==> config.mk <==
export PLATFORM = ihp-sg13g2
export DESIGN_NAME = rr_arbiter32
export DESIGN_NICKNAME = d
export VERILOG_FILES = /design/src/rtl/rr_arb_pkg.sv /design/src/rtl/lsb_first_encoder32.sv /design/src/rtl/rr_arbiter32.sv
export SDC_FILE = /design/constraint.sdc
export NUM_CORES = 1
export LEC_CHECK = 0
export ABC_CLOCK_PERIOD_IN_PS = 3000
export BUFFER_PORTS_ARGS = -buffer_cell sg13g2_buf_4
export CELL_PAD_IN_SITES_DETAIL_PLACEMENT = 1
export CELL_PAD_IN_SITES_GLOBAL_PLACEMENT = 1
export CORE_ASPECT_RATIO = 2
export CORE_MARGIN = 22
export CORE_UTILIZATION = 45
export DETAILED_ROUTE_END_ITERATION = 8
export GPL_TIMING_DRIVEN = 0
export PLACE_DENSITY_LB_ADDON = 0.1
export SYNTH_ARGS = -nofsm -noshare
export SYNTH_HDL_FRONTEND = slang
export SYNTH_SLANG_ARGS = --single-unit
==> constraint.sdc <==
create_clock -name clk -period 3 [get_ports clk]
set_input_delay 0.3 -clock clk [delete_from_list [all_inputs] [get_ports clk]]
set_output_delay 0.3 -clock clk [all_outputs]
set_load 0.01 [all_outputs]
==> src/rtl/rr_arb_pkg.sv <==
// Shared types and sizes for the 32-way round-robin resource arbiter.
// Latency: none (declarations only).
// Backpressure: not applicable.
package rr_arb_pkg;

  localparam int N_REQ  = 32;
  localparam int WDOG_W = 16;

  typedef enum logic [1:0] {
    IDLE  = 2'd0,
    ISSUE = 2'd1,
    BUSY  = 2'd2
  } arb_state_t;

endpackage

==> src/rtl/lsb_first_encoder32.sv <==
// LSB-first priority encoder: index of the lowest set bit of a 32-bit vector.
// Latency: purely combinational.
// Backpressure: none; index is 0 and any_set is low for an all-zero input.
module lsb_first_encoder32
  import rr_arb_pkg::*;
(
  input  logic [N_REQ-1:0] data,
  output logic [4:0]       index,
  output logic             any_set
);

  // Scan from the top down so the lowest set bit is the last one written.
  always_comb begin
    index = '0;
    for (int i = N_REQ - 1; i >= 0; i--) begin
      if (data[i]) index = 5'(i);
    end
    any_set = |data;
  end

endmodule

==> src/rtl/rr_arbiter32.sv <==
// Round-robin arbiter granting one of 32 requesters ownership of a shared resource.
// Latency: grant/res_valid 1 cycle after req; release 1 cycle after res_done or watchdog expiry.
// Backpressure: res_valid and grant hold until res_ready; ownership holds until res_done or timeout.
module rr_arbiter32
  import rr_arb_pkg::*;
#(
  parameter int TIMEOUT = 255,
  parameter int IDX_W   = 5
) (
  input  logic              clk,
  input  logic              rst_n,
  input  logic [N_REQ-1:0]  req,
  output logic [N_REQ-1:0]  grant,
  output logic [IDX_W-1:0]  grant_idx,
  output logic              res_valid,
  input  logic              res_ready,
  input  logic              res_done,
  output logic              busy,
  output logic              timeout_err
);

  arb_state_t        state_q, state_d;
  logic [IDX_W-1:0]  ptr_q, ptr_d;
  logic [WDOG_W-1:0] wdog_q, wdog_d;

  logic [N_REQ-1:0]  grant_d;
  logic [IDX_W-1:0]  grant_idx_d;
  logic              res_valid_d;
  logic              busy_d;
  logic              timeout_err_d;

  logic [N_REQ-1:0]  masked;
  logic [IDX_W-1:0]  m_idx, r_idx, sel;
  logic              m_any, r_any;
  logic              done_evt, wdog_evt, release_evt;

  // Requesters at or above the pointer get first pick; below it only on wrap.
  assign masked = req & ({N_REQ{1'b1}} << ptr_q);

  lsb_first_encoder32 u_enc_masked (
    .data    (masked),
    .index   (m_idx),
    .any_set (m_any)
  );

  lsb_first_encoder32 u_enc_req (
    .data    (req),
    .index   (r_idx),
    .any_set (r_any)
  );

  assign sel = m_any ? m_idx : r_idx;

  // res_done has priority over the watchdog when both land in the same cycle.
  assign done_evt    = (state_q == BUSY) && res_done;
  assign wdog_evt    = (state_q == BUSY) && !res_done && (wdog_q == WDOG_W'(TIMEOUT - 1));
  assign release_evt = done_evt || wdog_evt;

  // State, pointer, watchdog and registered outputs.
  always_ff @(posedge clk or negedge rst_n) begin
    if (!rst_n) begin
      state_q     <= IDLE;
      ptr_q       <= '0;
      wdog_q      <= '0;
      grant       <= '0;
      grant_idx   <= '0;
      res_valid   <= 1'b0;
      busy        <= 1'b0;
      timeout_err <= 1'b0;
    end else begin
      state_q     <= state_d;
      ptr_q       <= ptr_d;
      wdog_q      <= wdog_d;
      grant       <= grant_d;
      grant_idx   <= grant_idx_d;
      res_valid   <= res_valid_d;
      busy        <= busy_d;
      timeout_err <= timeout_err_d;
    end
  end

  // Next-state transitions of the IDLE -> ISSUE -> BUSY -> IDLE cycle.
  always_comb begin
    state_d = state_q;
    case (state_q)
      IDLE:    if (r_any)       state_d = ISSUE;
      ISSUE:   if (res_ready)   state_d = BUSY;
      BUSY:    if (release_evt) state_d = IDLE;
      default:                  state_d = IDLE;
    endcase
  end

  // Next values of the registered outputs, pointer and watchdog.
  always_comb begin
    grant_d       = grant;
    grant_idx_d   = grant_idx;
    res_valid_d   = res_valid;
    busy_d        = busy;
    timeout_err_d = 1'b0;
    ptr_d         = ptr_q;
    wdog_d        = wdog_q;
    case (state_q)
      IDLE: begin
        if (r_any) begin
          grant_d     = N_REQ'(1) << sel;
          grant_idx_d = sel;
          res_valid_d = 1'b1;
          busy_d      = 1'b1;
        end else begin
          grant_d     = '0;
          grant_idx_d = '0;
          res_valid_d = 1'b0;
          busy_d      = 1'b0;
        end
      end
      ISSUE: begin
        // Grant is committed here; req changes and res_done are ignored.
        if (res_ready) begin
          res_valid_d = 1'b0;
          wdog_d      = '0;
        end
      end
      BUSY: begin
        wdog_d = wdog_q + 1'b1;
        if (release_evt) begin
          grant_d       = '0;
          grant_idx_d   = '0;
          busy_d        = 1'b0;
          ptr_d         = grant_idx + IDX_W'(1);
          timeout_err_d = wdog_evt;
          wdog_d        = '0;
        end
      end
      default: begin
        grant_d     = '0;
        grant_idx_d = '0;
        res_valid_d = 1'b0;
        busy_d      = 1'b0;
      end
    endcase
  end

endmodule

==> results of run 1 <==
[worst max-delay path: cells and delay by family, from the launching register on]
| kind | cells | cell delay (ps) |
|---|---|---|
| flip-flops | 1 | 230 |
| AO/OA/AOI/OAI | 3 | 290 |
| buffers and inverters | 7 | 960 |
| AND/OR/NAND/NOR | 4 | 950 |
[synth_stat cells, types with 4 or more instances]
cell type,number,area [um2]
sg13g2_buf_1,29,210.5
sg13g2_a221oi_1,12,174.2
sg13g2_nand3b_1,8,101.6
sg13g2_nand2_1,70,508.0
sg13g2_buf_8,4,94.35
sg13g2_and2_1,22,199.6
sg13g2_nand2b_1,22,199.6
sg13g2_buf_2,13,117.9
sg13g2_and4_1,7,101.6
sg13g2_a21oi_1,42,381.0
sg13g2_dfrbpq_1,63,3086
sg13g2_nor2_1,40,290.3
sg13g2_o21ai_1,97,880.0
sg13g2_nor4_1,15,163.3
sg13g2_nand3_1,13,117.9
sg13g2_nor2b_1,16,145.2
sg13g2_a22oi_1,10,108.5
sg13g2_nand4_1,14,152.4
sg13g2_inv_1,23,125.2
sg13g2_or2_1,19,172.4
sg13g2_xor2_1,4,58.06
sg13g2_nor3_1,11,99.79
sg13g2_a21o_1,15,190.5
[worst min path at each step]
stage / startpoint / end / slack [ps] / cells after the start
after floorplan: wdog_q[7] / wdog_q[7] / 270 / 1
after global placement: grant[11] / grant[11] / 270 / 2
after detailed placement: grant[3] / grant[3] / 280 / 2
after CTS: res_ready / state_q[1] / 210 / 2
after global routing: res_ready / state_q[1] / 210 / 2
final: res_ready / state_q[1] / 220 / 2
[cell families (layout without fill, tap and decap cells)]
family	count (synthesis)	in the layout	share of synthesized area, %
multiplexers	2	2	0.4451
buffers and inverters	71	190	7.833
flip-flops	63	63	37.85
AND/OR/NAND/NOR	277	277	31.18
XOR/XNOR	7	7	1.246
AO/OA/AOI/OAI	177	177	21.45
[sequential cells by signal, summed over array words and instances, names as in the netlist]
name         cells
grant           32
state_q          2
busy             1
ptr_q            5
res_valid        1
grant_idx        5
timeout_err      1
wdog_q          16
[routing by layer]
layer   track usage [%]  up-vias  wire [um]
Metal1                -     2384          -
Metal2            29.74     2368      13400
Metal3            11.49      213       7969
Metal4            1.967        5       2190
Metal5                0        -         11
[cell type report]
type	count	area, um2	area share, %
repair buffers	101	1234	12.16
plain buffers	48	513.5	5.063
multi-input cells	463	4429	43.67
clock buffers	17	749.3	7.388
clock inverters	1	5.443	0.05367
inverters	23	125.2	1.234
flip-flops and latches	63	3086	30.43
[power groups by stage]
stage	combinational [W]	sequential [W]	clock [W]
2_1_floorplan	0.00109	0.00152	0
5_1_grt	0.00200	0.00154	0.00115
3_3_place_gp	0.00170	0.00152	0
3_5_place_dp	0.00182	0.00153	0
6_report	0.00184	0.00152	0.00109
4_1_cts	0.00183	0.00152	0.00111
[per-stage QoR]
stage	setup WS, ps	hold WS (ps)	power, W
after global routing	282.7	205.7	0.004685
final	428.6	221.9	0.004454
after global placement	789.3	274.5	0.003227
after CTS	456.1	209.1	0.004464
after floorplan	1245	270.4	0.002616
after detailed placement	490.3	278.4	0.003352
==> out/qor.yml, run 1 <==
vias_per_cell: 6.941
finish.instance_area_um2: 10140
syn_inst: 597
clkLatencyLatePin_ps: 290
setup_violators_final: 0
p_comb_share_pct: 41.3
critical_path_required_ps: 3150
crit_path_start: "ptr_q[3]"
syn-mean-instance-area_um2: 13.66
critical_path_class: "reg -> reg"
wire_per_inst_um: 32.92
syn-cell-area_um2: 8154
antenna_found_initial: 0
tritoncts: "done"
final_layout_size_suffix_gt1_share_pct: 16.48
placedCellCount: 698
worst_path_largest_cell_delay_ps: 300
critical_path.startpoint_type: "flip-flop"
drc_errors: 0
finalNonFillerCells: 716
cell_seen_most_often_among_critical_path_stages: "sg13g2_buf_1"
violations_in_the_final_reports: "max-fanout violations"
cts-hold-fix-buffers: 0
gpl.final_weighted_congestion: 0.5335
cap_violations: 0
p_leak_nw: 485.9
cts-buffers-inserted: 17
io_pins: 76
rr_endpoint: "grant[12]"
layout.cells.most_common_list: "sg13g2_o21ai_1, sg13g2_nand2_1, sg13g2_buf_4"
global_route_wire_length_before_repair_mm: 35.86
insertedDiodeCount: 0
run_status: "finished with violations"
postCtsResizedCells: 0
cts_post_setup_buffers_inserted: 0
report.final.slew_viol_count: 0
vdd.ir_drop.worst_mv: 3.835
syn-num-nets: 633
tap_cells: 0
utilization_of_the_core_after_routing_pct: 56.46
cts_num_sinks: 63
dominantRegCellSynth: "sg13g2_dfrbpq_1"
critical_path.endpoint_type: "flip-flop"
globalRouteTotalUtil_pct: 10.13
num_rows: 50
via_count_of_the_first_global_routing_pass: 4922
final_common_cell: "sg13g2_o21ai_1"
drt-total-wl_mm: 23.57
cp_cell_sequence: "buf_8 > buf_1 > buf_2 > buf_1 > nor2_1 > nand4_1 > a22oi_1 > and4_1 > a221oi_1 > buf_1 > buf_1 > or4_2 > buf_2 > o21ai_1"
slew_headroom_pct: 80.68
r2r_slack_ps: 430
die-width_um: 139.2
dpl-instance-area_um2: 9388
drt_first_pass_iters: 4
swShare_pct: 33.75
dr_total_vias: 4970
die_h_um: 234.4
cts_root_buf: "sg13g2_buf_8"
timing.final.hold_violations: 0
hpwlAfterDp_mm: 19.62
power.net_switching_w: 0.001503
n_fill_cell: 1268
hold_wc_path_type: "in -> reg"
critical_path_endpoint: "grant[12]"
intPower_w: 0.002950
grt_overflow_total: 0
final_net_count: 753
clk_pin_slew_ps: 30
first_drt_iteration_drcs: 395
power_frac_clock_pct: 24.6
seq_power_share_pct: 34.2
clock-skew-final_ps: 7.175
period_share_pct: 85.71
clock_path_buffers: 2
synth_seq_area_share_pct: 37.85
syn_to_final_growth_pct: 24.39
crit_path_max_fanout: 8
initial_core_util_pct: 45.39
antenna_left: 0
yosys_warn_count: 1
htreeDepth: 4
ys_types: 36
timing_worst_slew_pin_value_ps: 484.5
cp_data_arrival_time_ps: 2720
synth-seq-cells: 63
grt_start_max_net_pins: 17
fanout_violations: 1
r2r_cells: 14
power.density_nw_per_um2: 439.2
rsz0062_at_grt: "false"
rr_startpoint: "ptr_q[3]"
timing.fmax_mhz: 388.9
setup-tns-final_ps: 0
die_area_um2: 32620
cp_slowest_cell: "sg13g2_nor2_1"
timing.final.crit_period_ps: 2571
core_area_um2: 17960
port_buffers: 69
No activity file was read; power rests on OpenSTA's default activity.
==> inputs of run 2 (changes only) <==
- REMOVE_ABC_BUFFERS: unset -> 1
==> out/qor.yml, run 2 (synthesis gave the netlist of run 1 again) <==
p_leak_nw: 500.9  # was 485.9 nW
vdd.ir_drop.worst_mv: 15.21  # was 3.835 mV
largest-register: "grant"  # unchanged
hold_wc_path_type: "in -> reg"  # unchanged
rsz0062_at_grt: "false"  # unchanged
hpwlAfterDp_mm: 18.03  # was 19.62 mm
die_area_um2: 32620  # unchanged
r2r_cells: 12  # was 14
cts_post_setup_buffers_inserted: 0  # unchanged
postCtsResizedCells: 0  # unchanged
min_delay_path_depth: 2  # unchanged
htreeDepth: 4  # unchanged
slew_headroom_pct: 75.48  # was 80.68%
fanout_violations: 1  # unchanged
layout_top_registers: "grant x32, wdog_q x16"  # unchanged
clkLatencyLatePin_ps: 290  # about the same
grt_start_max_net_pins: 17  # unchanged
dr_total_vias: 4834  # was 4970
drt-total-wl_mm: 22.40  # was 23.57 mm
final_net_count: 728  # was 753
core_area_um2: 17960  # unchanged
num_rows: 50  # unchanged
antenna_left: 0  # unchanged
global_route_wire_length_before_repair_mm: 34.18  # was 35.86 mm
metal4_wirelength_mm: 1.658  # was 2.190 mm
timing.final.crit_period_ps: 2733  # was 2571 ps
timing.fmax_mhz: 365.9  # was 388.9 MHz
tritoncts: "done"  # unchanged
wire_per_inst_um: 32.41  # was 32.92 um
grt_overflow_total: 0  # unchanged
cp_data_arrival_time_ps: 2880  # was 2720 ps
n_fill_cell: 1271  # was 1268
critical_path_class: "reg -> reg"  # unchanged
metal3WireLength_mm: 8.183  # was 7.969 mm
cts_num_sinks: 63  # unchanged
cts-buffers-inserted: 17  # unchanged
setup_violators_final: 0  # unchanged
clock-skew-final_ps: 4.927  # was 7.175 ps
die-width_um: 139.2  # unchanged
initial_core_util_pct: 45.39  # unchanged
period_share_pct: 91.09  # was 85.71%
r2r_slack_ps: 270  # was 430 ps
rr_endpoint: "grant[31]"  # was grant[12]
violations_in_the_final_reports: "max-fanout violations"  # unchanged
report.final.slew_viol_count: 0  # unchanged
insertedDiodeCount: 0  # unchanged
globalRouteTotalUtil_pct: 9.649  # was 10.13%
syn_to_final_growth_pct: 20.67  # was 24.39%
io_pins: 76  # unchanged
hold-path-endpoint: "state_q[1]"  # unchanged
final_common_cell: "sg13g2_o21ai_1"  # unchanged
worstHoldStart: "res_ready"  # unchanged
timing_worst_slew_pin_value_ps: 614.9  # was 484.5 ps
utilization_of_the_core_after_routing_pct: 54.78  # was 56.46%
power.density_nw_per_um2: 433.0  # was 439.2 nW/um2
tap_cells: 0  # unchanged
vias_per_cell: 6.996  # was 6.941
detail_route.wirelength.metal2_mm: 12.55  # was 13.40 mm
final_layout_size_suffix_gt1_share_pct: 15.20  # was 16.48%
clk_pin_slew_ps: 30  # about the same
drc_errors: 0  # unchanged
critical_path_required_ps: 3140  # was 3150 ps
timing.final.hold_violations: 0  # unchanged
gpl.final_weighted_congestion: 0.5470  # was 0.5335
placedCellCount: 673  # was 698
run_status: "finished with violations"  # unchanged
critical_path.startpoint_type: "flip-flop"  # unchanged
clock_path_buffers: 2  # unchanged
cts_root_buf: "sg13g2_buf_8"  # unchanged
crit_path_max_fanout: 8  # unchanged
port_buffers: 75  # was 69
via_count_of_the_first_global_routing_pass: 4781  # was 4922
first_drt_iteration_drcs: 349  # was 395
setup-tns-final_ps: 0  # unchanged
cts-hold-fix-buffers: 0  # unchanged
cap_violations: 0  # unchanged
critical_path.endpoint_type: "flip-flop"  # unchanged
drt_first_pass_iters: 4  # unchanged
antenna_found_initial: 0  # unchanged
layout.cells.most_common_list: "sg13g2_o21ai_1, sg13g2_buf_4, sg13g2_nand2_1"  # was sg13g2_o21ai_1, sg13g2_nand2_1, sg13g2_buf_4
largest_register_ffs: 32  # unchanged
die_h_um: 234.4  # unchanged
finalNonFillerCells: 691  # was 716
rr_startpoint: "ptr_q[1]"  # was ptr_q[3]
## run 2: changes by cell type in the layout (fill, tap and decap cells not counted), sizes merged
cell  change
buf      -25
## run 2: worst max-delay path by stage
stage,startpoint,to,cells past startpoint
global route,ptr_q[1],grant[2],11
CTS,ptr_q[1],grant[31],12
global placement,res_done,grant_idx[4],8
floorplan,res_done,grant_idx[4],7
detailed placement,ptr_q[1],grant[29],12
finish,ptr_q[1],grant[31],12
## run 2: per-layer routing
metal | vias to the layer above | global-route usage [%] | share of wire, %
Metal4 | 2 | 1.244 | 7.4
Metal3 | 175 | 11.67 | 37
Metal5 | - | 0 | 0.0089
Metal2 | 2321 | 28.02 | 56
Metal1 | 2336 | - | -
## run 2: worst max-delay path, cell delays in order (launching register included)
cell and delay (ps):
sg13g2_dfrbpq_1 170, sg13g2_buf_1 150, sg13g2_buf_1 190, sg13g2_buf_1 200, sg13g2_or2_1 220, sg13g2_a21oi_1 160, sg13g2_nor4_2 270, sg13g2_and4_1 250
sg13g2_nand4_1 200, sg13g2_nor3_2 150, sg13g2_buf_1 220, sg13g2_o21ai_1 240, sg13g2_o21ai_1 160
## run 2: area by class of cell
class	instances	area, um2	share of cell area (%)
Multi-Input combinational cell	463	4429	45.01
Clock inverter	1	5.443	0.05532
Clock buffer	17	749.3	7.616
Inverter	23	125.2	1.272
Sequential cell	63	3086	31.37
Timing Repair Buffer	124	1444	14.68
## run 2: metrics by stage
step | area (um2) | setup WS, ps | power [W] | hold WS (ps)
5_1_grt | 9839 | 40.62 | 0.004496 | 199.4
4_1_cts | 9839 | 255.1 | 0.004267 | 205.6
3_3_place_gp | 8729 | 243.7 | 0.002992 | 274.5
6_report | 9839 | 267.2 | 0.004260 | 214.0
2_1_floorplan | 7640 | 914.2 | 0.002410 | 270.4
3_5_place_dp | 9085 | 303.4 | 0.003149 | 280.4
## run 2: power by group
part           total [W]  internal [W]  switching, W
clock            0.00110      0.000797      0.000302
sequential       0.00152       0.00141      0.000109
combinational    0.00164      0.000603       0.00104
total            0.00426       0.00281       0.00145
==> inputs of run 3 (changes only) <==
- ABC_CLOCK_PERIOD_IN_PS: 3000 -> 2300
- CORE_UTILIZATION: 45 -> 41
- clock period: 3 -> 2.3 ns (I/O delays scaled with it)
==> out/qor.yml, run 3 (synthesis gave the netlist of run 1 again) <==
run_status: "finished with violations"  # unchanged
violations_in_the_final_reports: "max-fanout violations"  # unchanged
initial_core_util_pct: 41.75  # was 45.39%
total_power_w: 0.005780  # was 0.004260 W
timing.fmax_mhz: 465.4  # was 365.9 MHz
insertedDiodeCount: 0  # unchanged
cts-buffers-inserted: 17  # unchanged
cts_num_sinks: 63  # unchanged
power.density_nw_per_um2: 569.8  # was 433.0 nW/um2
p_leak_nw: 581.1  # was 500.9 nW
num_rows: 52  # was 50
final_net_count: 750  # was 728
p_comb_share_pct: 40.3  # was 38.5%
cp_cell_sequence: "buf_4 > buf_2 > nand3_1 > o21ai_1 > and4_2 > and4_1 > nand4_1 > buf_2 > nor3_2 > buf_4 > o21ai_1 > buf_2 > o21ai_1"  # was buf_1 > buf_1 > buf_1 > or2_1 > a21oi_1 > nor4_2 > and4_1 > nand4_1 > nor3_2 > buf_1 > o21ai_1 > o21ai_1
layout.cells.most_common_list: "sg13g2_o21ai_1, sg13g2_buf_4, sg13g2_nand2_1"  # unchanged
largest_register_ffs: 32  # unchanged
core_area_um2: 19530  # was 17960 um2
final_common_cell: "sg13g2_o21ai_1"  # unchanged
wire_per_inst_um: 32.18  # was 32.41 um
grt_use_metal4_pct: 0.3724  # was 1.244%
clk_pin_slew_ps: 30  # about the same
seq_power_share_pct: 34.9  # was 35.7%
antenna_found_initial: 0  # unchanged
timing.final.hold_violations: 0  # unchanged
report.final.slew_viol_count: 0  # unchanged
power_frac_clock_pct: 24.8  # was 25.8%
drc_errors: 0  # unchanged
grt_overflow_total: 0  # unchanged
dr_total_vias: 4841  # was 4834
layout_top_registers: "grant x32, wdog_q x16"  # unchanged
globalRouteTotalUtil_pct: 9.113  # was 9.649%
io_pins: 76  # unchanged
critical_path.endpoint_type: "flip-flop"  # unchanged
cap_violations: 0  # unchanged
clkLatencyLatePin_ps: 290  # about the same
period_share_pct: 93.42  # was 91.09%
antenna_left: 0  # unchanged
grt_start_max_net_pins: 17  # unchanged
metal4_wirelength_mm: 1.373  # was 1.658 mm
slew_headroom_pct: 82.06  # was 75.48%
critical_path_required_ps: 2460  # was 3140 ps
grt_busiest_layer: "Metal2"  # unchanged
global_route_wire_length_before_repair_mm: 34.58  # was 34.18 mm
vdd.ir_drop.worst_mv: 7.237  # was 15.21 mV
die-width_um: 143.7  # was 139.2 um
cts_root_buf: "sg13g2_buf_8"  # unchanged
timing.final.crit_period_ps: 2149  # was 2733 ps
cp_data_arrival_time_ps: 2310  # was 2880 ps
critical_path_class: "reg -> reg"  # unchanged
grt_use_metal2_pct: 26.80  # was 28.02%
first_drt_iteration_drcs: 339  # was 349
gr-usage-metal3_pct: 11.10  # was 11.67%
clock_path_buffers: 2  # unchanged
die_area_um2: 34990  # was 32620 um2
htreeDepth: 4  # unchanged
worst_path_largest_cell_delay_ps: 260  # was 270 ps
gpl.final_weighted_congestion: 0.5079  # was 0.5470
cp_slowest_cell: "sg13g2_dfrbpq_1"  # was sg13g2_nor4_2
cts-hold-fix-buffers: 0  # unchanged
vias_per_cell: 6.790  # was 6.996
tap_cells: 0  # unchanged
drt_first_pass_iters: 4  # unchanged
metal3WireLength_mm: 8.287  # was 8.183 mm
power.net_switching_w: 0.001932  # was 0.001449 W
swShare_pct: 33.42  # was 34.00%
fanout_violations: 1  # unchanged
syn_to_final_growth_pct: 24.41  # was 20.67%
detail_route.wirelength.metal2_mm: 13.28  # was 12.55 mm
dp_slack_ps: -375.2  # was 303.4 ps
final_layout_size_suffix_gt1_share_pct: 20.20  # was 15.20%
largest-register: "grant"  # unchanged
critical_path.startpoint_type: "flip-flop"  # unchanged
hold_wc_path_type: "in -> reg"  # unchanged
die_h_um: 243.4  # was 234.4 um
timing_worst_slew_pin_value_ps: 449.8  # was 614.9 ps
n_fill_cell: 1403  # was 1271
port_buffers: 75  # unchanged
via_count_of_the_first_global_routing_pass: 4837  # was 4781
drt-total-wl_mm: 22.94  # was 22.40 mm
tritoncts: "done"  # unchanged
clock-skew-final_ps: 6.434  # was 4.927 ps
hpwlAfterDp_mm: 18.54  # was 18.03 mm
crit_path_max_fanout: 8  # unchanged
intPower_w: 0.003848  # was 0.002811 W
rsz0062_at_grt: "false"  # unchanged
setup_violators_final: 0  # unchanged
setup_ws_ps: 151.3  # was 267.2 ps
[run 3: worst max-delay path: cells and delay by family (launching register included)]
kind                   cells  cell delay, ps
buffers and inverters      5             650
AO/OA/AOI/OAI              3             320
flip-flops                 1             260
AND/OR/NAND/NOR            5             800
[run 3: area by class of cell]
type                       instances  area, um2  share of cell area (%)
clock buffer                      17      749.3                   7.387
clock inverter                     1      5.443                 0.05366
inverter                          23      125.2                   1.234
multi-input combinational        463       4454                   43.91
sequential                        63       3088                   30.44
timing repair buffer             146       1722                   16.97
[run 3: repair_timing]
action,CTS,global route
endpoints found under the setup margin,35,36
setup buffers,17,9
pin swaps,12,6
resized for setup,9,18
gates cloned,0,0
[run 3: per-stage QoR]
stage                     hold slack [ps]  setup TNS (ps)  instances  instance area, um2  util, %
after floorplan                     270.4               0        549                7640        -
after global placement              274.9          -13750        624                8729    44.70
after detailed placement            278.6          -10070        672                9077    46.48
after CTS                           158.1               0        707               10030    51.35
after global routing                154.1               0        713               10140    51.94
final                               157.2               0        713               10140    51.94
[run 3: worst paths after layout]
check	start	endpoint	slack, ps	cells after the start
setup / recovery	ptr_q[4]	grant[11]	150	13
hold / removal	res_ready	state_q[1]	160	2
setup reg to reg	ptr_q[4]	grant[11]	150	13
hold reg to reg	grant[15]	grant[15]	280	2
max in group asynchronous	rst_n	grant[6]	1580	4
min in group asynchronous	rst_n	grant[25]	420	3
[run 3: metal layers]
metal / part of all wire (%) / up-vias
Metal5: 0 / -
Metal4: 6.0 / 0
Metal3: 36 / 147
Metal2: 58 / 2311
Metal1: - / 2383
[run 3: power groups by stage]
stage / clock network, W / registers [W] / logic [W]
detailed placement: 0 / 0.00200 / 0.00211
floorplan: 0 / 0.00207 / 0.00107
CTS: 0.00145 / 0.00199 / 0.00229
finish: 0.00143 / 0.00202 / 0.00233
global route: 0.00149 / 0.00204 / 0.00256
global placement: 0 / 0.00215 / 0.00176
